## config.mk

```make
export PLATFORM = asap7
export DESIGN_NAME = bounds_sched
export DESIGN_NICKNAME = d
export VERILOG_FILES = /design/src/rtl/bounds_sched.sv
export SDC_FILE = /design/constraint.sdc
export NUM_CORES = 1
export LEC_CHECK = 0
export ABC_CLOCK_PERIOD_IN_PS = 5460
export BUFFER_PORTS_ARGS = -buffer_cell BUFx4_ASAP7_75t_R
export CAP_MARGIN = 20
export CELL_PAD_IN_SITES_DETAIL_PLACEMENT = 1
export CELL_PAD_IN_SITES_GLOBAL_PLACEMENT = 1
export CORE_MARGIN = 1
export CORE_UTILIZATION = 30
export CORNER = WC
export CTS_CLUSTER_SIZE = 25
export DETAILED_ROUTE_END_ITERATION = 10
export PLACE_DENSITY_LB_ADDON = 0.1
export SKIP_CTS_REPAIR_TIMING = 1
export SYNTH_ARGS = -nofsm -noshare
export SYNTH_HDL_FRONTEND = slang
export SYNTH_SLANG_ARGS = --single-unit
```

## constraint.sdc

```tcl
# times in ps, capacitances in fF
create_clock -name clk -period 5460 [get_ports clk]
set_input_delay 1092 -clock clk [delete_from_list [all_inputs] [get_ports clk]]
set_output_delay 1092 -clock clk [all_outputs]
set_load 10 [all_outputs]
```

## src/rtl/bounds_sched.sv

```systemverilog
// bounds_sched: round-robin issue of NUM_CH encoder channels into one shared bounds pipeline.
// Define BOUNDS_SCHED_BYPASS_EN to forward a returning result into a same-cycle reissue.
module bounds_sched #(
    parameter int NUM_CH = 4,
    parameter int LAT    = 5
) (
    input  logic                      clk,
    input  logic                      rst,
    input  logic [NUM_CH-1:0]         sym_valid,
    output logic [NUM_CH-1:0]         sym_ready,
    input  logic [16*NUM_CH-1:0]      sym_prob_upper,
    input  logic [16*NUM_CH-1:0]      sym_prob_lower,
    input  logic [17*NUM_CH-1:0]      sym_prob_range,
    input  logic [NUM_CH-1:0]         ch_init,
    output logic [15:0]               bc_prob_upper,
    output logic [15:0]               bc_prob_lower,
    output logic [16:0]               bc_prob_range,
    output logic [15:0]               bc_work_upper,
    output logic [15:0]               bc_work_lower,
    output logic                      bc_valid_in,
    input  logic [15:0]               bc_work_upper_out,
    input  logic [15:0]               bc_work_lower_out,
    input  logic                      bc_valid_out,
    output logic                      res_valid,
    output logic [$clog2(NUM_CH)-1:0] res_ch,
    output logic [15:0]               res_work_upper,
    output logic [15:0]               res_work_lower,
    output logic                      err
);
    localparam int CW = $clog2(NUM_CH);
    localparam int DW = $clog2(LAT + 1);

    logic [15:0]       work_upper [NUM_CH];
    logic [15:0]       work_lower [NUM_CH];
    logic [NUM_CH-1:0] busy;
    logic [NUM_CH-1:0] init_pend;
    logic [CW-1:0]     rr_ptr;
    logic [LAT:0]      tag_v;
    logic [CW-1:0]     tag_ch [LAT+1];
    logic [DW-1:0]     drain_cnt;

    logic              pop_v;
    logic [CW-1:0]     pop_ch;
    logic [NUM_CH-1:0] avail;
    logic [NUM_CH-1:0] eligible;
    logic [NUM_CH-1:0] grant;
    logic              gnt_any;
    logic [CW-1:0]     gnt_ch;
    logic [CW:0]       arb_sum;
    logic [CW-1:0]     arb_idx;
    logic [15:0]       sel_pu;
    logic [15:0]       sel_pl;
    logic [16:0]       sel_pr;
    logic [15:0]       sel_wu;
    logic [15:0]       sel_wl;

    assign pop_v  = tag_v[LAT];
    assign pop_ch = tag_ch[LAT];

    always_comb begin
        avail = '0;
        for (int c = 0; c < NUM_CH; c++) begin
`ifdef BOUNDS_SCHED_BYPASS_EN
            avail[c] = !busy[c] || (pop_v && pop_ch == CW'(c));
`else
            avail[c] = !busy[c];
`endif
        end
        eligible = sym_valid & avail & ~ch_init;
    end

    // first eligible channel at or after rr_ptr, wrapping
    always_comb begin
        gnt_any = 1'b0;
        gnt_ch  = '0;
        arb_sum = '0;
        arb_idx = '0;
        for (int i = 0; i < NUM_CH; i++) begin
            arb_sum = {1'b0, rr_ptr} + (CW+1)'(i);
            if (arb_sum >= (CW+1)'(NUM_CH))
                arb_sum = arb_sum - (CW+1)'(NUM_CH);
            arb_idx = arb_sum[CW-1:0];
            if (!gnt_any && eligible[arb_idx]) begin
                gnt_any = 1'b1;
                gnt_ch  = arb_idx;
            end
        end
    end

    always_comb begin
        grant = '0;
        if (gnt_any)
            grant[gnt_ch] = 1'b1;
    end

    assign sym_ready = rst ? '0 : grant;

    always_comb begin
        sel_pu = '0;
        sel_pl = '0;
        sel_pr = '0;
        sel_wu = '0;
        sel_wl = '0;
        for (int c = 0; c < NUM_CH; c++) begin
            if (gnt_ch == CW'(c)) begin
                sel_pu = sym_prob_upper[16*c +: 16];
                sel_pl = sym_prob_lower[16*c +: 16];
                sel_pr = sym_prob_range[17*c +: 17];
                sel_wu = work_upper[c];
                sel_wl = work_lower[c];
            end
        end
`ifdef BOUNDS_SCHED_BYPASS_EN
        if (pop_v && pop_ch == gnt_ch) begin
            sel_wu = init_pend[gnt_ch] ? 16'hFFFF : bc_work_upper_out;
            sel_wl = init_pend[gnt_ch] ? 16'h0000 : bc_work_lower_out;
        end
`endif
    end

    always_ff @(posedge clk or posedge rst) begin
        if (rst) begin
            for (int c = 0; c < NUM_CH; c++) begin
                work_upper[c] <= 16'hFFFF;
                work_lower[c] <= 16'h0000;
            end
            for (int k = 0; k <= LAT; k++)
                tag_ch[k] <= '0;
            busy           <= '0;
            init_pend      <= '0;
            rr_ptr         <= '0;
            tag_v          <= '0;
            drain_cnt      <= DW'(LAT);
            bc_prob_upper  <= '0;
            bc_prob_lower  <= '0;
            bc_prob_range  <= '0;
            bc_work_upper  <= '0;
            bc_work_lower  <= '0;
            bc_valid_in    <= 1'b0;
            res_valid      <= 1'b0;
            res_ch         <= '0;
            res_work_upper <= '0;
            res_work_lower <= '0;
            err            <= 1'b0;
        end else begin
            tag_v     <= {tag_v[LAT-1:0], gnt_any};
            tag_ch[0] <= gnt_ch;
            for (int k = 1; k <= LAT; k++)
                tag_ch[k] <= tag_ch[k-1];

            bc_valid_in <= gnt_any;
            if (gnt_any) begin
                bc_prob_upper <= sel_pu;
                bc_prob_lower <= sel_pl;
                bc_prob_range <= sel_pr;
                bc_work_upper <= sel_wu;
                bc_work_lower <= sel_wl;
                rr_ptr <= (gnt_ch == CW'(NUM_CH - 1)) ? '0 : gnt_ch + 1'b1;
            end

            res_valid <= pop_v;
            if (pop_v) begin
                res_ch         <= pop_ch;
                res_work_upper <= bc_work_upper_out;
                res_work_lower <= bc_work_lower_out;
            end

            // results from before reset may still drain out of the pipeline
            if (drain_cnt != '0)
                drain_cnt <= drain_cnt - 1'b1;
            if (bc_valid_out != pop_v && (pop_v || drain_cnt == '0))
                err <= 1'b1;

            for (int c = 0; c < NUM_CH; c++) begin
                if (pop_v && pop_ch == CW'(c)) begin
                    busy[c] <= 1'b0;
                    init_pend[c] <= 1'b0;
                    if (init_pend[c] || ch_init[c]) begin
                        work_upper[c] <= 16'hFFFF;
                        work_lower[c] <= 16'h0000;
                    end else begin
                        work_upper[c] <= bc_work_upper_out;
                        work_lower[c] <= bc_work_lower_out;
                    end
                end else if (ch_init[c]) begin
                    if (busy[c]) begin
                        init_pend[c] <= 1'b1;
                    end else begin
                        work_upper[c] <= 16'hFFFF;
                        work_lower[c] <= 16'h0000;
                    end
                end
                if (gnt_any && gnt_ch == CW'(c))
                    busy[c] <= 1'b1;
            end
        end
    end

endmodule

```

==> results of run 1 <==
==> cells in the final DEF, fill, tap and decap left out, types with 6 or more instances in the layout <==
master       synthesis  routed
BUFx4                0     360
NOR2x1               6       6
OA22x2              69      69
OR3x1               28      28
TIEHIx1              1     276
BUFx8                0       6
AO22x1              64      64
BUFx5                0       6
OA211x2             33      33
OA21x2              55      55
AOI22x1             76      76
AO221x1             69      69
INVx1              234     231
BUFx2               82      15
BUFx16f              0      17
AND2x2             157     157
AND3x1              15      15
AOI21x1              7       7
NAND2x1             23      23
AO21x1              34      34
DFFASRHQNx1        276     276
==> area by class of cell <==
type                    count  area share
flip-flops and latches    276      0.4089
clock buffers              27     0.02712
repair buffers            381      0.1519
clock inverters             4    0.001425
well taps                 238     0.02712
inverters                 240     0.04199
tie cells                 276     0.04718
multi-input cells         654      0.2944
==> metal layers <==
metal | vias up | track usage | wire length [µm]
M4 | 166 | 0.03119 | 690
M2 | 8868 | 0.2418 | 2641
M7 | - | 0 | 0
M6 | 0 | 0 | 0
M5 | 0 | 0.01692 | 172
M3 | 893 | 0.1778 | 2753
M1 | 5213 | - | -
==> through the flow <==
stage               instance area [µm²]  instances  setup WS [ps]  utilization  hold slack, ps
floorplan                         210.7       1545           1396            -           67.23
global placement                  248.3       2064           2649       0.3765           67.62
detailed placement                248.3       2064           2647       0.3765           68.27
CTS                               255.6       2095           2645       0.3876           59.41
global route                      255.9       2096           2617       0.3881           61.07
finish                            255.9       2096           2652       0.3881           58.15
==> flip-flops by register name, indices dropped and copies added, names as in the netlist <==
| signal | count |
|---|---|
| res_valid | 1 |
| bc_prob_upper | 16 |
| pop_ch | 2 |
| tag_ch | 10 |
| init_pend | 4 |
| busy | 4 |
| res_work_upper | 16 |
| bc_work_upper | 16 |
| bc_work_lower | 16 |
| work_upper | 64 |
| bc_prob_range | 17 |
| drain_cnt | 3 |
| res_work_lower | 16 |
| work_lower | 64 |
| err | 1 |
| bc_prob_lower | 16 |
| res_ch | 2 |
| rr_ptr | 2 |
| tag_v | 6 |
==> cells in the mapped netlist, types with 28 or more instances <==
master / number
DFFASRHQNx1: 276
INVx1: 234
AND2x2: 157
BUFx2: 82
AOI22x1: 76
AO221x1: 69
OA22x2: 69
AO22x1: 64
OA21x2: 55
AO21x1: 34
OA211x2: 33
OR3x1: 28
==> logic make-up after synthesis <==
kind of cell	Yosys count	share of synthesized area
and+or+nand+nor	238	0.1069
other	1	0.0002202
DFF	276	0.5267
AOI/OAI and AO/OA	416	0.2724
buffers and inverters	339	0.09387
==> report_power, final <==
part | internal, mW | leakage (nW) | total [mW] | switching [mW]
Clock | 0.0210 | 154 | 0.0383 | 0.0172
Sequential | 0.0300 | 607 | 0.0306 | 0.0000000000000000000976
Combinational | 0.00363 | 2330 | 0.00927 | 0.00331
Total | 0.0546 | 3090 | 0.0782 | 0.0205
==> path summary, 6_finish.rpt <==
path                            startpoint                to  slack [ps]  depth (start not counted)
worst max-delay path            ch_init[1]      sym_ready[2]        2652                          9
worst min-delay path             tag_ch[4]         tag_ch[2]          58                          1
max in group asynchronous              rst      drain_cnt[2]        4174                          3
worst min register to register   tag_ch[4]         tag_ch[2]          58                          1
min in group asynchronous              rst  bc_work_upper[4]        1008                          2
worst max register to register     busy[1]  bc_work_upper[4]        4558                          9
==> summary.txt, run 1 <==
Power Total: 0.07817 mW
Reg area: 104.6 µm²
Area Overhead vs Synth: 28.81%
Synth top area share: 0.5267
Netlist cell types: 32
Post-Route WL: 6.257 mm
Global-route usage over all layers: 0.09498
Crit-path max FO: 44
Setup TNS: 0 ps
Synth Register Bits: 276
PortBufs: 360
Nets@finish: 2086
Site Rows: 95
Largest net degree at the start of global routing: 84
Slew headroom: 0.1477
Setup crit end kind: output pin
Die width: 27.73 µm
RSZ-0062 raised after global routing: false
Leakage: 3094 nW
Area of the mapped netlist: 198.7 µm²
Crit path DAT: 1716 ps
Fillcell total: 3818
CP dominant cell by count: BUFx4
GP Congestion: 0.5422
HP Class: reg2reg
Final Max Slew Viols: 0
Setup-failing EPs final: 0
Clock slew at reported path FFs: 23 ps
Multi-input logic area: 75.33 µm²
Max-cap violations: 0
DRC viols: 0
Later-pin clock latency in the skew report: 128 ps
H-tree levels: 1
Cell taking the most area after synthesis: DFFASRHQNx1
Number of CTS-inserted buffers: 18
Syn Area/Cell: 0.1564 µm²
# diodes: 0
Vias in the first global route: 13830
IO Pins: 361
Worst vdd ir: 0.0001956 V
Clk Tree Root Cell: BUFx8
Seq/Total Area, Yosys: 0.5267
Effective utilization at floorplan: 0.3013
Wire per inst: 2.985 µm
Final min period: 2808 ps
Via count: 15140
Antenna-violating nets left: 0
Outcome: completed
Detailed-router iteration count before antenna repair: 4
Worst path cell trace: BUFx4 > INVx2 > NAND3x1 > OA211x2 > OAI21x1 > BUFx2 > INVx3 > AND3x1 > BUFx4
Worst-Margin Slew: 272.7 ps
CTS tree: built
Main synth FF type: DFFASRHQNx1
Vias per Instance: 7.223
DR iter-0 viols: 328
Post-DP HPWL: 4.146 mm
Height of the chip: 27.73 µm
First-pass GRT wire length: 9.036 mm
CP max stage cell: INVx3
Peak Freq: 356.2 MHz
WP data required: 4368 ps
Clk sinks: 276
Hold Vio Cnt, Final: 0
Clock Tree Buf Depth: 3
Crit Path Category: in2out
Die ar.: 769.1 µm²
CP top delay family: buffers and inverters
Fraction of layout cells with a size suffix above 1: 0.3977
Clk_skew: 13.00 ps
Post-route clock period utilization: 0.5142
CORE AREA: 659.3 µm²
Global route total overflow: 0
Synth area leaders: DFFASRHQNx1, AND2x2, AOI22x1
CP max stage delay: 130 ps
Ys Warns: 1
Pwr dens: 305.5 nW/µm²
CP Launch Type: input pin
Share of synthesized registers carrying an async set or reset: 1.000
Worst path bufs/invs: 5
Mapped Cells: 1270
(Power assumes the default switching activity.)
==> run 2, diff against run 1 <==
Settings changed: ABC_CLOCK_PERIOD_IN_PS 5460 to 2590.
Clock period 5460 ps to 2590 ps, I/O delays scaled along.
==> run 2 against run 1 <==
Sequential cell count unchanged; critical endpoint unchanged; clock-buffer cell count increased by 2; core utilization increased by 0.084 points; highest routed layer unchanged; largest cell class unchanged.
==> summary.txt, run 2 (synthesis results as in run 1) <==
Outcome: completed (unchanged)
Crit path DAT: 1112 ps (was 1716 ps)
HP Class: reg2reg (unchanged)
CORE AREA: 659.3 µm² (unchanged)
Post-DP HPWL: 4.184 mm (was 4.146 mm)
CTS tree: built (unchanged)
Hold Vio Cnt, Final: 0 (unchanged)
Hold Crit Depth: 1 (unchanged)
Worst path cell trace: BUFx4 > INVx2 > NAND3x1 > OA211x2 > OAI21x1 > BUFx2 > INVx3 > AND3x1 > BUFx4 (unchanged)
Site Rows: 95 (unchanged)
Worst-Margin Slew: 273.4 ps (was 272.7 ps)
Peak Freq: 613.4 MHz
Final non-filler cell total: 2102 (was 2096)
Sw frac: 0.2655 (was 0.2625)
Post-Route WL: 6.350 mm (was 6.257 mm)
Combinational power share: 0.103 (was 0.119)
Area Overhead vs Synth: 29.09% (was 28.81%)
Clock slew at reported path FFs: 22 ps (was 23 ps)
Clk pwr share: 0.509 (was 0.490)
# diodes: 0 (unchanged)
Launch point of the worst path: ch_init[1] (unchanged)
Max-cap violations: 0 (unchanged)
Psw: 0.04363 mW (was 0.02052 mW)
Die width: 27.73 µm (unchanged)
Detailed-router iteration count before antenna repair: 4 (unchanged)
H-tree levels: 1 (unchanged)
R2r endpoint: bc_work_upper[1] (was bc_work_upper[4])
Setup-failing EPs final: 0 (unchanged)
Crit-path max FO: 34 (was 44)
Reg-to-Reg Start: busy[1] (unchanged)
Fraction of layout cells with a size suffix above 1: 0.3997 (was 0.3977)
Crit Path Category: in2out (unchanged)
Die ar.: 769.1 µm² (unchanged)
Setup crit end kind: output pin (unchanged)
Effective utilization at floorplan: 0.3013 (unchanged)
PortBufs: 360 (unchanged)
Biggest regs: work_lower (64), work_upper (64), bc_prob_range (17) (unchanged)
CP max stage cell: BUFx2 (was INVx3)
Global route total overflow: 0 (unchanged)
Setup crit end: sym_ready[2] (unchanged)
DR iter-0 viols: 380 (was 328)
GP Congestion: 0.5525 (was 0.5422)
Largest net degree at the start of global routing: 82 (was 84)
Dpl cells: 2068 (was 2064)
Pwr dens: 640.8 nW/µm² (was 305.5 nW/µm²)
Leakage: 3098 nW (was 3094 nW)
Clock Tree Buf Depth: 3 (unchanged)
Post-route clock period utilization: 0.6294
Later-pin clock latency in the skew report: 128 ps (about the same)
Vias in the first global route: 14150 (was 13830)
Vias per Instance: 7.215 (was 7.223)
CP Launch Type: input pin (unchanged)
Antenna-violating nets left: 0 (unchanged)
Wire per inst: 3.021 µm (was 2.985 µm)
Nets@finish: 2091 (was 2086)
Number of CTS-inserted buffers: 18 (unchanged)
Share of total power in sequential cells: 0.388 (was 0.391)
Commonest non-fill, non-tap cell in the layout: BUFx4 (unchanged)
Worst vdd ir: 0.0003669 V (was 0.0001956 V)
CP dominant cell by count: BUFx4 (unchanged)
Final min period: 1630 ps
CP max stage delay: 133 ps (was 130 ps)
Via count: 15170 (was 15140)
Cells on worst reg2reg path: 9 (unchanged)
IO Pins: 361 (unchanged)
Final Max Slew Viols: 0 (unchanged)
Clk_skew: 13.72 ps (was 13.00 ps)
WP data required: 2072 ps (was 4368 ps)
Height of the chip: 27.73 µm (unchanged)
DRC viols: 0 (unchanged)
Reg2Reg Setup Slack: 1705 ps (was 4558 ps)
Global-route usage over all layers: 0.09678 (was 0.09498)
First-pass GRT wire length: 9.187 mm (was 9.036 mm)
Clk sinks: 276 (unchanged)
DRT M2 WL: 2.622 mm (was 2.641 mm)
M3 wire len: 2.859 mm (was 2.753 mm)
WL M4: 691 µm (was 690 µm)
Internal power: 0.1176 mW (was 0.05456 mW)
Slew headroom: 0.1456 (was 0.1477)
Clk Tree Root Cell: BUFx8 (unchanged)
Setup TNS: 0 ps (unchanged)
RSZ-0062 raised after global routing: false (unchanged)
Most frequent cells in the layout: BUFx4, DFFASRHQNx1, TIEHIx1, INVx1, AND2x2 (unchanged)
[run 2: critical path: cells and delay by family]
family	cells	cell delay, ps
buf+inv	5	361
simple gates	2	78
compound gates	2	136
[run 2: area by class of cell]
cell class | count | area, µm²
timing repair buffer | 386 | 39.05
fill | 3830 | 402.9
tap | 238 | 6.940
multi-input combinational | 654 | 75.33
clock buffer | 29 | 7.377
clock inverter | 3 | 0.2624
inverter | 240 | 10.77
tie | 276 | 12.07
sequential | 276 | 104.6
[run 2: how the worst min path moves through the flow]
stage               startpoint        end
finish                tag_v[3]   tag_v[4]
detailed placement  tag_ch[11]  tag_ch[9]
global placement      tag_v[1]   tag_v[2]
CTS                   tag_v[3]   tag_v[4]
global route          tag_v[3]   tag_v[4]
floorplan            tag_ch[2]  pop_ch[0]
[run 2: metal layers]
metal	global-route usage	vias to the layer above	share of wire
M1	-	5224	-
M2	0.2419	8909	0.41
M3	0.1838	864	0.45
M4	0.03309	168	0.11
M5	0.01744	0	0.028
M6	0	0	0
M7	0	-	0
[run 2: stage by stage]
stage / utilization / hold WS [ps] / setup WS [ps] / instance area [µm²] / total power [mW]
6_report: 0.3889 / 62.67 / 959.8 / 256.4 / 0.1643
5_1_grt: 0.3889 / 65.49 / 931.8 / 256.4 / 0.1698
4_1_cts: 0.3885 / 62.97 / 951.6 / 256.1 / 0.1661
3_5_place_dp: 0.3769 / 68.21 / 953.7 / 248.5 / 0.08226
3_3_place_gp: 0.3769 / 67.51 / 958.4 / 248.5 / 0.08221
2_1_floorplan: - / 67.23 / 557.0 / 210.7 / 0.07264
[run 2: power by group through the flow]
stage                     combinational, mW  sequential, mW  clock [mW]
after floorplan                     0.00724          0.0654           0
after global placement               0.0169          0.0653           0
after detailed placement             0.0170          0.0653           0
after CTS                            0.0170          0.0638      0.0853
after global routing                 0.0179          0.0637      0.0882
final                                0.0170          0.0638      0.0836
==> run 3, diff against run 2 <==
Settings changed: ABC_CLOCK_PERIOD_IN_PS 2590 to 1495.
Clock period 2590 ps to 1495 ps, I/O delays scaled along.
==> run 3 against run 2 <==
Clock skew is 0.60 ps higher; sequential power is 72% higher; routed wire length is 1.1% higher; cell area is 0.27% lower; critical path depth stayed put; hold slack better by 2.0 ps; power is 67% higher; combinational power is 64% higher; clock power is 64% higher; register-to-register slack worse by 1100 ps.
==> summary.txt, run 3 (synthesis results as in run 1) <==
Fin Hold WS: 64.66 ps (was 62.67 ps)
Clk sinks: 276 (unchanged)
Clk pwr share: 0.497 (was 0.509)
Final min period: 1097 ps
Most frequent cells in the layout: BUFx4, DFFASRHQNx1, TIEHIx1, INVx1, AND2x2 (unchanged)
GP Congestion: 0.5571 (was 0.5525)
Post-route clock period utilization: 0.7335
Number of CTS-inserted buffers: 19 (was 18)
Die ar.: 769.1 µm² (unchanged)
Vias per Instance: 7.269 (was 7.215)
First-pass GRT wire length: 9.239 mm (was 9.187 mm)
Via count: 15250 (was 15170)
DR iter-0 viols: 385 (was 380)
Utilization after layout: 0.3879 (was 0.3889)
Detailed-router iteration count before antenna repair: 4 (unchanged)
CP max stage cell: AO211x2 (was BUFx2)
Reg-to-Reg Start: tag_v[5] (was busy[1])
CP max stage delay: 121 ps (was 133 ps)
Antenna-violating nets left: 0 (unchanged)
Fraction of layout cells with a size suffix above 1: 0.3984 (was 0.3997)
IO Pins: 361 (unchanged)
DP Area: 248.5 µm² (about the same)
Internal power: 0.1938 mW (was 0.1176 mW)
Reg area: 104.6 µm² (unchanged)
Leakage: 3076 nW (was 3098 nW)
Wire per inst: 3.059 µm (was 3.021 µm)
Nets@finish: 2087 (was 2091)
Clk_skew: 14.32 ps (was 13.72 ps)
Max-cap violations: 0 (unchanged)
Setup-failing EPs final: 0 (unchanged)
RSZ-0062 raised after global routing: false (unchanged)
HP Class: reg2reg (unchanged)
Site Rows: 95 (unchanged)
Outcome: completed (unchanged)
CP Launch Type: input pin (unchanged)
Worst-Margin Slew: 291.8 ps (was 273.4 ps)
WP data required: 1196 ps (was 2072 ps)
Clock Tree Buf Depth: 3 (unchanged)
Vias in the first global route: 14140 (was 14150)
Pwr dens: 1074 nW/µm² (was 640.8 nW/µm²)
Effective utilization at floorplan: 0.3013 (unchanged)
Worst Slack Setup Final: 398.5 ps (was 959.8 ps)
Share of total power in sequential cells: 0.401 (was 0.388)
Biggest regs: work_lower (64), work_upper (64), bc_prob_range (17) (unchanged)
H-tree levels: 1 (unchanged)
Psw: 0.07780 mW (was 0.04363 mW)
Clock slew at reported path FFs: 22 ps (about the same)
Setup crit end kind: output pin (unchanged)
WL M4: 682 µm (was 691 µm)
Crit Path Category: in2out (unchanged)
Peak Freq: 912.0 MHz
Multi-input logic area: 75.33 µm² (unchanged)
Pre-CTS setup slack: 402.2 ps (was 953.7 ps)
Launch point of the worst path: ch_init[0] (was ch_init[1])
Die width: 27.73 µm (unchanged)
# diodes: 0 (unchanged)
Largest net degree at the start of global routing: 79 (was 82)
Hold Vio Cnt, Final: 0 (unchanged)
CP dominant cell by count: BUFx4 (unchanged)
Crit-path max FO: 27 (was 34)
Worst path cell trace: BUFx4 > INVx2 > AND4x1 > AO21x1 > AO211x2 > NAND2x1 > OR3x1 > INVx1 > BUFx4 (was BUFx4 > INVx2 > NAND3x1 > OA211x2 > OAI21x1 > BUFx2 > INVx3 > AND3x1 > BUFx4)
Area Overhead vs Synth: 28.74% (was 29.09%)
Worst vdd ir: 0.0005777 V (was 0.0003669 V)
Height of the chip: 27.73 µm (unchanged)
Hold_sp: tag_ch[4] (was tag_v[3])
Final Max Slew Viols: 0 (unchanged)
CTS tree: built (unchanged)
Post-DP HPWL: 4.142 mm (was 4.184 mm)
Global route total overflow: 0 (unchanged)
Later-pin clock latency in the skew report: 131 ps (was 128 ps)
M3 wire len: 2.848 mm (was 2.859 mm)
PortBufs: 360 (unchanged)
Fillcell total: 3862 (was 3830)
Commonest non-fill, non-tap cell in the layout: BUFx4 (unchanged)
CORE AREA: 659.3 µm² (unchanged)
Slew headroom: 0.08824 (was 0.1456)
Setup TNS: 0 ps (unchanged)
Crit path DAT: 798 ps (was 1112 ps)
Design area: 255.7 µm² (was 256.4 µm²)
Combinational power share: 0.102 (was 0.103)
Sw frac: 0.2832 (was 0.2655)
DRC viols: 0 (unchanged)
Post-Route WL: 6.418 mm (was 6.350 mm)
Clk Tree Root Cell: BUFx8 (unchanged)
Global-route usage over all layers: 0.09795 (was 0.09678)
DRT M2 WL: 2.726 mm (was 2.622 mm)
-- run 3: cell types whose count changed in the layout (fill, tap and decap cells not counted), sizes merged --
| cell | before | now |
|---|---|---|
| BUF | 415 | 407 |
| INV | 243 | 246 |
| CKINVDC | 0 | 1 |
-- run 3: critical path, delay by kind of cell --
family,cells,cell delay [ps]
AO/OA/AOI/OAI,2,154
buffers and inverters,4,128
AND/OR/NAND/NOR,3,201
-- run 3: metal layers --
layer | part of all wire | vias up | GRT usage
M1 | - | 5216 | -
M2 | 0.42 | 8958 | 0.2505
M3 | 0.44 | 905 | 0.1845
M4 | 0.11 | 172 | 0.03254
M5 | 0.025 | 0 | 0.01458
M6 | 0 | 0 | 0
M7 | 0 | - | 0
-- run 3: layout make-up --
cell class	count	area share
Timing Repair Buffer	381	0.1511
Clock buffer	26	0.02491
Tie cell	276	0.04720
Inverter	240	0.04241
Tap cell	238	0.02714
Sequential cell	276	0.4091
Clock inverter	7	0.003535
Multi-Input combinational cell	654	0.2946
-- run 3: final timing paths --
kind | cells past startpoint | end | slack [ps]
setup reg to reg | 6 | work_lower[47] | 649
max in group asynchronous | 4 | work_upper[52] | 839
setup / recovery | 9 | sym_ready[0] | 398
hold / removal | 1 | tag_ch[2] | 65
min in group asynchronous | 2 | res_work_upper[11] | 204
hold reg to reg | 1 | tag_ch[2] | 65
-- run 3: through the flow --
step / total power [mW] / cells
floorplan: 0.1242 / 1545
global placement: 0.1406 / 2065
detailed placement: 0.1406 / 2065
CTS: 0.2786 / 2098
global route: 0.2849 / 2098
finish: 0.2747 / 2098
-- run 3: power by group through the flow --
stage | combinational (mW) | clock [mW] | sequential [mW]
3_3_place_gp | 0.0279 | 0 | 0.113
3_5_place_dp | 0.0279 | 0 | 0.113
2_1_floorplan | 0.0114 | 0 | 0.113
4_1_cts | 0.0280 | 0.140 | 0.110
5_1_grt | 0.0295 | 0.145 | 0.110
6_report | 0.0279 | 0.137 | 0.110
